==> src/rtl/control_sequencer.sv <==
// Multi-cycle control sequencer for the single-bus 32-bit CPU.
// Fetch/decode/execute microsteps with a memory ready handshake and a bus timeout.
module control_sequencer #(
    parameter int MEM_TIMEOUT = 8,
    parameter int TO_W        = 4,
    parameter int ALUOP_W     = 4,
    parameter int BR_LSB      = 23
) (
    input  logic               Clock,
    input  logic               Reset,
    input  logic [31:0]        IR,
    input  logic               CON_FF,
    input  logic               MemReady,
    input  logic               Stop,
    output logic               Gra,
    output logic               Grb,
    output logic               Grc,
    output logic               Rin,
    output logic               Rout,
    output logic               BAout,
    output logic               Cout,
    output logic               PCout,
    output logic               PCin,
    output logic               IncPC,
    output logic               IRin,
    output logic               MARin,
    output logic               MDRin,
    output logic               MDRout,
    output logic               Yin,
    output logic               Zin,
    output logic               Zlowout,
    output logic               Zhighout,
    output logic               LOin,
    output logic               HIin,
    output logic               LOout,
    output logic               HIout,
    output logic               CONin,
    output logic               InPortout,
    output logic               OutPortin,
    output logic               Read,
    output logic               Write,
    output logic [ALUOP_W-1:0] AluOp,
    output logic               Run,
    output logic               IllegalOp,
    output logic               BusError
);

    typedef enum logic [3:0] {
        S_RESET, S_PAUSE, S_HALT, S_F0, S_F1, S_FW, S_F2,
        S_DEC, S_E3, S_E4, S_E5, S_E6, S_E7, S_EW
    } state_t;

    typedef enum logic [4:0] {
        C_LD, C_LDI, C_ST, C_RR, C_RI, C_MD, C_UN, C_BR, C_JR,
        C_JAL, C_IN, C_OUT, C_MFHI, C_MFLO, C_NOP, C_HLT, C_ILL
    } cls_t;

    localparam logic [26:0] GRA = 27'd1 << 26, GRB = 27'd1 << 25;
    localparam logic [26:0] GRC = 27'd1 << 24, RIN = 27'd1 << 23;
    localparam logic [26:0] ROUT = 27'd1 << 22, BAOUT = 27'd1 << 21;
    localparam logic [26:0] COUT = 27'd1 << 20, PCOUT = 27'd1 << 19;
    localparam logic [26:0] PCIN = 27'd1 << 18, INCPC = 27'd1 << 17;
    localparam logic [26:0] IRIN = 27'd1 << 16, MARIN = 27'd1 << 15;
    localparam logic [26:0] MDRIN = 27'd1 << 14, MDROUT = 27'd1 << 13;
    localparam logic [26:0] YIN = 27'd1 << 12, ZIN = 27'd1 << 11;
    localparam logic [26:0] ZLOW = 27'd1 << 10, ZHIGH = 27'd1 << 9;
    localparam logic [26:0] LOIN = 27'd1 << 8, HIIN = 27'd1 << 7;
    localparam logic [26:0] LOOUT = 27'd1 << 6, HIOUT = 27'd1 << 5;
    localparam logic [26:0] CONIN = 27'd1 << 4, INPOUT = 27'd1 << 3;
    localparam logic [26:0] OUTPIN = 27'd1 << 2, READ = 27'd1 << 1;
    localparam logic [26:0] WRITE = 27'd1;

    localparam bit TO_EN = MEM_TIMEOUT > 0;
    localparam logic [TO_W-1:0] TO_LAST = TO_W'(MEM_TIMEOUT - 1);

    function automatic cls_t cls_of(input logic [4:0] o);
        case (o) inside
            5'h00:          return C_LD;
            5'h01:          return C_LDI;
            5'h02:          return C_ST;
            [5'h03:5'h0A]:  return C_RR;
            [5'h0B:5'h0D]:  return C_RI;
            5'h0E, 5'h0F:   return C_MD;
            5'h10, 5'h11:   return C_UN;
            5'h12:          return C_BR;
            5'h13:          return C_JR;
            5'h14:          return C_JAL;
            5'h15:          return C_IN;
            5'h16:          return C_OUT;
            5'h17:          return C_MFHI;
            5'h18:          return C_MFLO;
            5'h19:          return C_NOP;
            5'h1A:          return C_HLT;
            default:        return C_ILL;
        endcase
    endfunction

    function automatic logic [3:0] alu_of(input logic [4:0] o);
        case (o)
            5'h04:        return 4'd1;
            5'h05:        return 4'd4;
            5'h06:        return 4'd5;
            5'h07:        return 4'd6;
            5'h08:        return 4'd7;
            5'h09, 5'h0C: return 4'd2;
            5'h0A, 5'h0D: return 4'd3;
            5'h0E:        return 4'd8;
            5'h0F:        return 4'd9;
            5'h10:        return 4'd10;
            5'h11:        return 4'd11;
            default:      return 4'd0;
        endcase
    endfunction

    state_t          state, bnd;
    logic [4:0]      op;
    logic [TO_W-1:0] wcnt;
    cls_t            cls, dcls;
    logic            timeout;
    logic [26:0]     sb;
    logic [3:0]      alu;

    // The branch condition field is consumed by the external CON logic.
    logic [1:0] unused_br;
    logic       unused_ir;
    assign unused_br = IR[BR_LSB+1 -: 2];
    assign unused_ir = ^IR[26:0];

    assign cls     = cls_of(op);
    assign dcls    = cls_of(IR[31:27]);
    assign bnd     = Stop ? S_PAUSE : S_F0;
    assign timeout = TO_EN && (wcnt == TO_LAST);

    always_ff @(posedge Clock or posedge Reset) begin
        if (Reset) begin
            state     <= S_RESET;
            op        <= '0;
            wcnt      <= '0;
            IllegalOp <= 1'b0;
            BusError  <= 1'b0;
        end else begin
            unique case (state)
                S_RESET: state <= S_F0;
                S_PAUSE: if (!Stop) state <= S_F0;
                S_HALT:  state <= S_HALT;
                S_F0:    state <= S_F1;
                S_F1: begin
                    state <= S_FW;
                    wcnt  <= '0;
                end
                S_FW: begin
                    if (MemReady) state <= S_F2;
                    else if (timeout) begin
                        state    <= S_HALT;
                        BusError <= 1'b1;
                    end else wcnt <= wcnt + 1'b1;
                end
                S_F2: state <= S_DEC;
                S_DEC: begin
                    op <= IR[31:27];
                    case (dcls)
                        C_NOP:   state <= bnd;
                        C_HLT:   state <= S_HALT;
                        C_ILL: begin
                            state     <= S_HALT;
                            IllegalOp <= 1'b1;
                        end
                        default: state <= S_E3;
                    endcase
                end
                S_E3: state <= (cls inside {C_JR, C_IN, C_OUT, C_MFHI, C_MFLO})
                               ? bnd : S_E4;
                S_E4: state <= (cls inside {C_UN, C_JAL}) ? bnd : S_E5;
                S_E5: begin
                    if (cls == C_LD) begin
                        state <= S_EW;
                        wcnt  <= '0;
                    end else
                        state <= (cls inside {C_RR, C_RI, C_LDI}) ? bnd : S_E6;
                end
                S_E6: begin
                    if (cls == C_ST) begin
                        state <= S_EW;
                        wcnt  <= '0;
                    end else state <= bnd;
                end
                S_EW: begin
                    if (MemReady) state <= (cls == C_LD) ? S_E7 : bnd;
                    else if (timeout) begin
                        state    <= S_HALT;
                        BusError <= 1'b1;
                    end else wcnt <= wcnt + 1'b1;
                end
                S_E7:    state <= bnd;
                default: state <= S_RESET;
            endcase
        end
    end

    always_comb begin
        sb  = '0;
        alu = '0;
        case (state)
            S_F0: sb = PCOUT | MARIN | INCPC | ZIN;
            S_F1: sb = ZLOW | PCIN;
            S_FW: sb = READ | MDRIN;
            S_F2: sb = MDROUT | IRIN;
            S_E3: case (cls)
                C_RR, C_RI, C_MD: sb = GRB | ROUT | YIN;
                C_UN: begin
                    sb  = GRB | ROUT | ZIN;
                    alu = alu_of(op);
                end
                C_LD, C_LDI, C_ST: sb = GRB | BAOUT | YIN;
                C_BR:   sb = GRA | ROUT | CONIN;
                C_JR:   sb = GRA | ROUT | PCIN;
                C_JAL:  sb = PCOUT | GRB | RIN;
                C_IN:   sb = GRA | RIN | INPOUT;
                C_OUT:  sb = GRA | ROUT | OUTPIN;
                C_MFHI: sb = GRA | RIN | HIOUT;
                C_MFLO: sb = GRA | RIN | LOOUT;
                default: sb = '0;
            endcase
            S_E4: case (cls)
                C_RR, C_MD: begin
                    sb  = GRC | ROUT | ZIN;
                    alu = alu_of(op);
                end
                C_RI: begin
                    sb  = COUT | ZIN;
                    alu = alu_of(op);
                end
                C_UN:  sb = ZLOW | GRA | RIN;
                C_LD, C_LDI, C_ST: sb = COUT | ZIN;
                C_BR:  sb = PCOUT | YIN;
                C_JAL: sb = GRA | ROUT | PCIN;
                default: sb = '0;
            endcase
            S_E5: case (cls)
                C_RR, C_RI, C_LDI: sb = ZLOW | GRA | RIN;
                C_MD:       sb = ZLOW | LOIN;
                C_LD, C_ST: sb = ZLOW | MARIN;
                C_BR:       sb = COUT | ZIN;
                default:    sb = '0;
            endcase
            S_E6: case (cls)
                C_MD:    sb = ZHIGH | HIIN;
                C_ST:    sb = GRA | ROUT | MDRIN;
                C_BR:    sb = ZLOW | (CON_FF ? PCIN : '0);
                default: sb = '0;
            endcase
            S_EW: sb = (cls == C_LD) ? (READ | MDRIN) : WRITE;
            S_E7: sb = MDROUT | GRA | RIN;
            default: sb = '0;
        endcase
    end

    assign {Gra, Grb, Grc, Rin, Rout, BAout, Cout, PCout, PCin, IncPC,
            IRin, MARin, MDRin, MDRout, Yin, Zin, Zlowout, Zhighout,
            LOin, HIin, LOout, HIout, CONin, InPortout, OutPortin,
            Read, Write} = sb;
    assign AluOp = ALUOP_W'(alu);
    assign Run   = !(state inside {S_RESET, S_PAUSE, S_HALT});

endmodule

==> config.mk <==
export PLATFORM = ihp-sg13g2
export DESIGN_NAME = control_sequencer
export DESIGN_NICKNAME = d
export VERILOG_FILES = /design/src/rtl/control_sequencer.sv
export SDC_FILE = /design/constraint.sdc
export NUM_CORES = 1
export LEC_CHECK = 0
export ABC_AREA = 1
export BUFFER_PORTS_ARGS = -buffer_cell sg13g2_buf_4
export CAP_MARGIN = 0
export CORE_ASPECT_RATIO = 1.5
export CORE_MARGIN = 20
export CORE_UTILIZATION = 40
export DETAILED_ROUTE_END_ITERATION = 12
export GPL_ROUTABILITY_DRIVEN = 0
export PLACE_DENSITY = 0.66
export SKIP_LAST_GASP = 1
export SYNTH_ARGS = -nofsm -noshare
export SYNTH_HDL_FRONTEND = slang
export SYNTH_SLANG_ARGS = --single-unit
==> constraint.sdc <==
create_clock -name Clock -period 1.15 [get_ports Clock]
set_input_delay 0.115 -clock Clock [delete_from_list [all_inputs] [get_ports Clock]]
set_output_delay 0.115 -clock Clock [all_outputs]
set_load 0.01 [all_outputs]
==> metrics.cfg, run 1 <==
[worst_hold_path]
hold_path.class=input pin to flip-flop

[cts]
clock_latency_ns=0.18
cts-root-buf=sg13g2_buf_4
clock_sink_count=15
cts_tree=done
ctsLongestPathBuffers=2
htree_levels=2
hold_buffers=0
cts_inserted_buffers=5
clk_transition_reported_paths_ns=0.04

[power]
share_comb_of_total_power_pct=61.7
p_sw_mw=1.67
swShare_pct=40.9
power-per-cell-area_nw_per_um2=885
p_leak_nw=158
design_internal_power_mw=2.42
power_share_of_the_sequential_group_pct=31.4
ir_drop_uv=8750
clockPowerShare_pct=6.9

[synthesis]
synth.lib_cells_used.distinct=30
register_area_share_after_synthesis_pct=26.4
synthesis.area_um2=2790
synth_fp_nets=297
postSynthAreaPerCell_um2=10.7
yosys_warnings=1
synth-seq-cells=15
synthCells=260

[route]
route.detailed.vias_per_inst=5.29
total_vias_in_the_final_route=2271
dr_wl_metal4_um=580
drt-metal2-wl_um=4870
postRouteWirelength_um=8510
post-route-drc-count=0
drt_pass_1_iters=4
highest_layer=Metal4
initialDrtViolationCount=131
drtAntennaViolNets=0
wl_per_cell_um=19.8
metal3_length_um=3050

[placement]
place_hpwl_um=6300
numPlacedInstances=352
numPortBuffers=43
dpl_cell_area_um2=3730

[critical_path]
path_delay_family=buffers and inverters
crit_fanout=5
worst-setup-path-type=flip-flop to flip-flop
critical-path-top-cell-by-count=sg13g2_buf_1
worst-r2r-setup-slack_ns=-0.17
critPathBufInv=10
critical_path_source_type=flip-flop
setup.worst_path.end_class=flip-flop
worst_ep_required_time_ns=1.22
worstPathCellList=inv_8, nor2_2, buf_1, buf_1, buf_1, buf_1, buf_1, buf_1, buf_1, buf_1, buf_1, nand3_1, nor2b_2
critical_path.slowest_cell=sg13g2_dfrbpq_2
timing.critical_path.slowest_cell_delay_ns=0.24
worst-endpoint-arrival_ns=1.39

[die]
die_x_um=108
die_height_um=142
coreArea_um2=6650
boundaryPins=71
rows=26
taps=0
initial_utilization_pct=41.9
fp.dieArea_um2=15400

[sta]
fanout_violations=0
final.setup.tns_ns=-2.79
hold_ws_ns=0.0960
tightest_slew_ns=0.222
timing.max_slew.rel_slack_pct=91.1
hold_viol_final=0
finalClockSkew_ns=0.00388
timing.fmax_ghz=0.756
grt_setup_unrepaired=yes
min_period_over_period_pct=115
period_needed_ns=1.32
final-setup-viol-count=33
drv_slew=0
post-route-worst-setup-slack_ns=-0.174

[cells_and_area]
share_of_final_layout_standard_cells_stronger_than_drive_strength_1_pct=37.5
final_util_pct=69.5
nNetsFinal=467
flow.area_growth_from_synthesis_pct=65.8
finalInstanceArea_um2=4620
insertedDiodeCount=0
final-instance-count-excl-fill=429

[global_routing]
initial_antenna_violation_count=0
wire_length_of_the_first_global_routing_pass_um=12700
grt_pass1_vias=2110
maximum_number_of_pins_on_one_net_before_global_route_repair=9
grtUsageTotal_pct=7.33
gr-total-overflow=0

[flow_run]
drv_cap=0

[run_status]
violations=negative setup slack
result_of_the_run=finished, violations left

## registers in the layout (all words and copies together), names as in the netlist
| name | count |
|---|---|
| wcnt | 4 |
| BusError | 1 |
| state | 4 |
| op | 5 |
| IllegalOp | 1 |
## timing repair
item	in CTS	in global routing
pin swaps	15	23
gates resized for setup	52	29
setup buffers	57	22
setup endpoints to repair	30	40
## metal layers
layer   vias up  GRT usage [%]
Metal4        0          0.292
Metal2     1008           21.1
Metal1     1174              -
Metal3       89           9.81
Metal5        -              0
## cells in the mapped netlist (all sizes together)
cell	count	area [um^2]
dfrbpq	15	735
nor4	2	32.7
o21ai	15	136
nor3	9	103
a21o	1	12.7
nand4	4	43.5
nand2	62	468
nand3	18	163
or3	1	14.5
nand3b	1	12.7
nand2b	3	27.2
inv	46	285
or2	1	9.07
nor2	53	425
and2	4	36.3
nor2b	4	39.9
a21oi	14	138
a22oi	3	32.5
buf	4	74.4
## cells by family after synthesis
family / after synthesis / share of synthesized area (%)
AND/OR/NAND/NOR: 162 / 49.3
flip-flops: 15 / 26.4
buffers and inverters: 50 / 12.9
AO/OA/AOI/OAI: 33 / 11.4
## worst paths after layout
path / start / to / cells after the start
worst max-delay path: state[0] / state[1] / 13
worst min-delay path: IR[28] / op[1] / 3
worst max register to register: state[0] / state[1] / 13
worst min register to register: IllegalOp / IllegalOp / 1
max in group asynchronous: Reset / wcnt[1] / 3
min in group asynchronous: Reset / state[1] / 2
## stage by stage
stage | power, mW | setup WS, ns
floorplan | 2.39 | 0.145
global placement | 3.21 | -0.00666
detailed placement | 3.23 | -0.00115
CTS | 3.82 | -0.0910
global route | 4.36 | -0.236
finish | 4.09 | -0.174
## worst reg2reg max path, delay by kind of cell (launching register included)
kind / cells / stage delay (ns)
flops: 1 / 0.24
simple gates: 3 / 0.24
buf+inv: 10 / 0.73
## cells in the final DEF (no fill, tap or decap), drive strengths merged, types with 4 or more instances in the layout
cell      n
buf     172
dfrbpq   15
nor3      9
nor2     53
o21ai    15
inv      47
nand4     4
nand3    18
a21oi    14
nand2    62
and2      4
nor2b     4
## power by group through the flow
stage	registers, mW	logic (mW)	clock network [mW]
after global routing	1.31	2.74	0.311
after global placement	1.26	1.94	0
final	1.28	2.53	0.282
after CTS	1.28	2.25	0.291
after detailed placement	1.27	1.96	0
after floorplan	1.25	1.14	0
## cell type report
cell class / instances / area [um^2]
Clock buffer: 5 / 72.6
Sequential cell: 15 / 751
Timing Repair Buffer: 167 / 1610
Fill cell: 362 / 2030
Clock inverter: 1 / 5.44
Inverter: 46 / 303
Multi-Input combinational cell: 195 / 1880
Note: power is estimated with default switching activity, not from simulation.
==> run 2: changes to the inputs <==
Settings changed: CELL_PAD_IN_SITES_DETAIL_PLACEMENT set to 2, CELL_PAD_IN_SITES_GLOBAL_PLACEMENT set to 2, CORE_UTILIZATION 40 to 27, PLACE_DENSITY 0.66 to unset, PLACE_DENSITY_LB_ADDON set to 0.1.
==> run 2 against run 1 <==
- the run still ends with negative setup slack unresolved
- critical path type is now flip-flop to output port
- design area is 11% higher
- non-clock buffer count is 13 higher
- die area is 31% higher
- via count is 12% higher
- global-route usage is 0.42 points higher
- combinational power is 36% higher
- largest power group unchanged
- first-iteration DRC count is 27% higher
- sequential share of layout area is 1.7 points lower
- maximum frequency is 6.0% lower
- critical path depth is 5 lower
- clock skew is 0.0018 ns lower
==> metrics.cfg, run 2 (synthesis gave the netlist of run 1 again) <==
[cts]
ctsLongestPathBuffers=2
clock_latency_ns=0.19
hold_buffers=0
cts-root-buf=sg13g2_buf_4
clk_transition_reported_paths_ns=0.04
clock_sink_count=15
cts_tree=done
cts_inserted_buffers=5
htree_levels=2

[cells_and_area]
nNetsFinal=480
layout_common_cells=sg13g2_buf_1 (82), sg13g2_buf_4 (42), sg13g2_nand2_1 (37), sg13g2_buf_2 (36), sg13g2_nor2_2 (34)
insertedDiodeCount=0
top_register=op
final_util_pct=51.6
flow.area_growth_from_synthesis_pct=84.8
leading_cell_type_in_the_layout_fill_and_taps_excluded=sg13g2_buf_1
finalInstanceArea_um2=5150
largest_register_ffs=5
reg_top3=op: 5 flops, state: 4 flops, wcnt: 4 flops
share_of_final_layout_standard_cells_stronger_than_drive_strength_1_pct=48.6

[placement]
place_hpwl_um=8180
dpl_cell_area_um2=3860
numPortBuffers=43
dp_worst_setup_slack_ns=-0.0554

[critical_path]
worst_ep_required_time_ns=1.03
setup.worst_path.end_class=output port
worst-endpoint-arrival_ns=1.29
critical_path_source_type=flip-flop
timing.reg2reg.worst_path_depth=12
crit_fanout=6
worst-setup-path-type=flip-flop to output port

[power]
report.power.total_mw=5.04
power-per-cell-area_nw_per_um2=979
ir_drop_uv=19500
p_leak_nw=334

[global_routing]
groute.layer.metal4.usage_pct=0.529
wire_length_of_the_first_global_routing_pass_um=17300
gr-total-overflow=0
grtUsageTotal_pct=7.75
globalRoutemetal2Util_pct=23.9
grtUsagemetal3_pct=8.93
initial_antenna_violation_count=0
grt_pass1_vias=2392
maximum_number_of_pins_on_one_net_before_global_route_repair=8
grt_busiest_layer=Metal2

[sta]
min_period_over_period_pct=122
period_needed_ns=1.41
tightest_slew_ns=0.250
hold_viol_final=0
drv_slew=0
timing.max_slew.rel_slack_pct=90.0
grt_setup_unrepaired=yes
fanout_violations=0
finalClockSkew_ns=0.00203
timing.fmax_ghz=0.710
hold_ws_ns=0.0919
final-setup-viol-count=37
post-route-worst-setup-slack_ns=-0.258

[route]
post-route-drc-count=0
postRouteWirelength_um=13300
route.detailed.vias_per_inst=5.73
initialDrtViolationCount=167
drt_pass_1_iters=4
drtAntennaViolNets=0
total_vias_in_the_final_route=2533
wl_per_cell_um=30.1

[run_status]
result_of_the_run=finished, violations left
violations=negative setup slack

[die]
coreArea_um2=9990
taps=0
boundaryPins=71
die_height_um=164
die_x_um=123
fp.dieArea_um2=20200
rows=32
initial_utilization_pct=27.9

[worst_hold_path]
hold_path.class=input pin to flip-flop
hold_depth=3

[flow_run]
drv_cap=0

run 2: cell count changes in the layout (fill, tap and decap cells not counted), sizes merged:
cell / change
buf: +13
run 2: layer usage:
metal   wire [um]  share of wire [%]  up-vias
Metal1          -                  -     1193
Metal2       8260                 62     1264
Metal3       4470                 34       74
Metal4        559                4.2        2
Metal5          5              0.038        -
run 2: what timing repair did:
item | 4_1_cts | 5_1_grt
setup endpoints to repair | 36 | 43
setup buffers | 43 | 35
pin swaps | 32 | 39
resized for setup | 76 | 81
run 2: worst paths after layout:
kind	from	slack, ns	endpoint
min reg2reg	BusError	0.29	BusError
max	op[3]	-0.26	Rin
max in group asynchronous	Reset	0.63	op[0]
min in group asynchronous	Reset	0.27	wcnt[1]
min	IR[30]	0.09	op[3]
max reg2reg	op[3]	-0.18	state[1]
run 2: area by class of cell:
class,count,area (um^2)
clock buffer,5,72.6
clock inverter,1,5.44
fill,711,4830
inverter,46,330
multi-input combinational,195,1950
sequential,15,751
timing repair buffer,180,2050
run 2: metrics by stage:
| step | setup TNS (ns) | cells |
|---|---|---|
| floorplan | 0 | 260 |
| global placement | -0.296 | 370 |
| detailed placement | -0.450 | 370 |
| CTS | -1.79 | 414 |
| global route | -8.00 | 442 |
| finish | -4.98 | 442 |
run 2: power breakdown:
part,switching [mW],internal (mW)
Combinational,1.82,1.61
Clock,0.144,0.162
Sequential,0.211,1.10
run 2: critical path, cell delays in order (launching register included):
cell	delay [ns]
sg13g2_dfrbpq_2	0.24
sg13g2_buf_2	0.10
sg13g2_nor3_2	0.04
sg13g2_buf_2	0.09
sg13g2_nand3_1	0.05
sg13g2_nand3_1	0.20
sg13g2_a21oi_2	0.13
sg13g2_nand3_1	0.14
sg13g2_buf_4	0.11
==> run 3: changes to the inputs <==
Settings changed: CORE_UTILIZATION 27 to 28, CTS_BUF_LIST set to sg13g2_buf_4 sg13g2_buf_8.
==> run 3 against run 2 <==
- the flow still finishes with violations (negative setup slack)
- maximum frequency up 2.8%
- register-to-register slack worse by 0.04 ns
- worst setup slack better by 0.039 ns
- largest cell class is now multi-input gates
==> metrics.cfg, run 3 (synthesis gave the netlist of run 1 again) <==
[die]
rows=31
taps=0
die_x_um=121
die_height_um=162
initial_utilization_pct=29.3
boundaryPins=71
fp.dieArea_um2=19700
coreArea_um2=9510

[global_routing]
grtUsagemetal3_pct=9.38
maximum_number_of_pins_on_one_net_before_global_route_repair=9
initial_antenna_violation_count=0
grt_busiest_layer=Metal2
groute.layer.metal4.usage_pct=0.831
grtUsageTotal_pct=7.86
grt_pass1_vias=2331
gr-total-overflow=0
globalRoutemetal2Util_pct=22.8
wire_length_of_the_first_global_routing_pass_um=16700

[sta]
grt_setup_unrepaired=yes
min_period_over_period_pct=119
post-route-worst-setup-slack_ns=-0.220
fanout_violations=0
hold_viol_final=0
period_needed_ns=1.37
timing.max_slew.rel_slack_pct=89.8
tightest_slew_ns=0.256
finalClockSkew_ns=0.00432
timing.fmax_ghz=0.730
drv_slew=0
hold_ws_ns=0.103
final-setup-viol-count=36

[placement]
dpl_cell_area_um2=3880
place_hpwl_um=8090
numPortBuffers=43
dp_worst_setup_slack_ns=-0.0928

[route]
total_vias_in_the_final_route=2520
initialDrtViolationCount=129
wl_per_cell_um=31.5
post-route-drc-count=0
drtAntennaViolNets=0
route.detailed.vias_per_inst=5.81
drt_pass_1_iters=4
postRouteWirelength_um=13700

[critical_path]
crit_fanout=4
critical_path_source_type=flip-flop
worst_ep_required_time_ns=1.22
setup.worst_path.end_class=flip-flop
worst-setup-path-type=flip-flop to flip-flop
worst-endpoint-arrival_ns=1.44

[cells_and_area]
flow.area_growth_from_synthesis_pct=79.2
top_register=op
insertedDiodeCount=0
finalInstanceArea_um2=5000
reg_top3=op: 5 flops, state: 4 flops, wcnt: 4 flops
nNetsFinal=472
leading_cell_type_in_the_layout_fill_and_taps_excluded=sg13g2_buf_1
share_of_final_layout_standard_cells_stronger_than_drive_strength_1_pct=47.7
layout_common_cells=sg13g2_buf_1 (83), sg13g2_buf_4 (46), sg13g2_nand2_1 (36), sg13g2_nor2_2 (32), sg13g2_buf_2 (29)
largest_register_ffs=5

[cts]
htree_levels=2
cts-root-buf=sg13g2_buf_4
cts_tree=done
ctsLongestPathBuffers=2
clk_transition_reported_paths_ns=0.04
clock_sink_count=15
cts_inserted_buffers=5
clock_latency_ns=0.18

[run_status]
result_of_the_run=finished, violations left
violations=negative setup slack

[power]
p_leak_nw=318
power-per-cell-area_nw_per_um2=966
report.power.total_mw=4.83
ir_drop_uv=9820

[worst_hold_path]
hold_path.class=input pin to flip-flop

[flow_run]
drv_cap=0

[run 3: final cells by class]
cell class,count,area (um^2)
clock inverter,1,5.44
multi-input combinational,195,1950
timing repair buffer,172,1910
fill,639,4510
inverter,46,314
sequential,15,751
clock buffer,5,72.6
[run 3: path summary, 6_finish.rpt]
check	from	to	slack (ns)	cells past startpoint
worst max-delay path	state[2]	state[1]	-0.22	14
worst min-delay path	IR[28]	op[1]	0.10	3
worst max register to register	state[2]	state[1]	-0.22	14
worst min register to register	IllegalOp	IllegalOp	0.29	1
max in group asynchronous	Reset	wcnt[2]	0.60	3
min in group asynchronous	Reset	op[0]	0.35	2
[run 3: power breakdown]
group	internal (mW)	total, mW	switching, mW
combinational	1.45	3.21	1.76
sequential	1.10	1.31	0.211
clock	0.162	0.305	0.143
[run 3: worst max-delay path, cell delays in order (launching register included)]
cell             delay [ns]
sg13g2_dfrbpq_2        0.21
sg13g2_inv_4           0.03
sg13g2_nand2_2         0.05
sg13g2_buf_1           0.09
sg13g2_nor2_2          0.08
sg13g2_buf_1           0.09
sg13g2_buf_1           0.07
sg13g2_buf_1           0.06
sg13g2_buf_1           0.06
sg13g2_nor2_1          0.09
sg13g2_nand2_1         0.11
sg13g2_nor2_2          0.08
sg13g2_a21oi_2         0.07
sg13g2_nor2_2          0.11
sg13g2_nor2b_2         0.04
[run 3: what timing repair did]
| item | CTS | global route |
|---|---|---|
| pin swaps | 24 | 32 |
| resized for setup | 80 | 57 |
| setup buffers | 38 | 32 |
| hold buffers | 0 | 0 |
| endpoints found under the setup margin | 39 | 43 |
| endpoints found under the hold margin | 0 | 0 |
[run 3: routing by layer]
layer | wire, um | vias up
Metal5 | 0 | -
Metal4 | 732 | 0
Metal3 | 4530 | 83
Metal2 | 8410 | 1258
Metal1 | - | 1179
[run 3: stage by stage]
stage / util (%) / std cells / setup TNS [ns]
floorplan: - / 260 / 0
global placement: 40.8 / 367 / -0.149
detailed placement: 40.8 / 367 / -0.364
CTS: 47.7 / 408 / -2.29
global route: 52.6 / 434 / -7.91
finish: 52.6 / 434 / -4.78
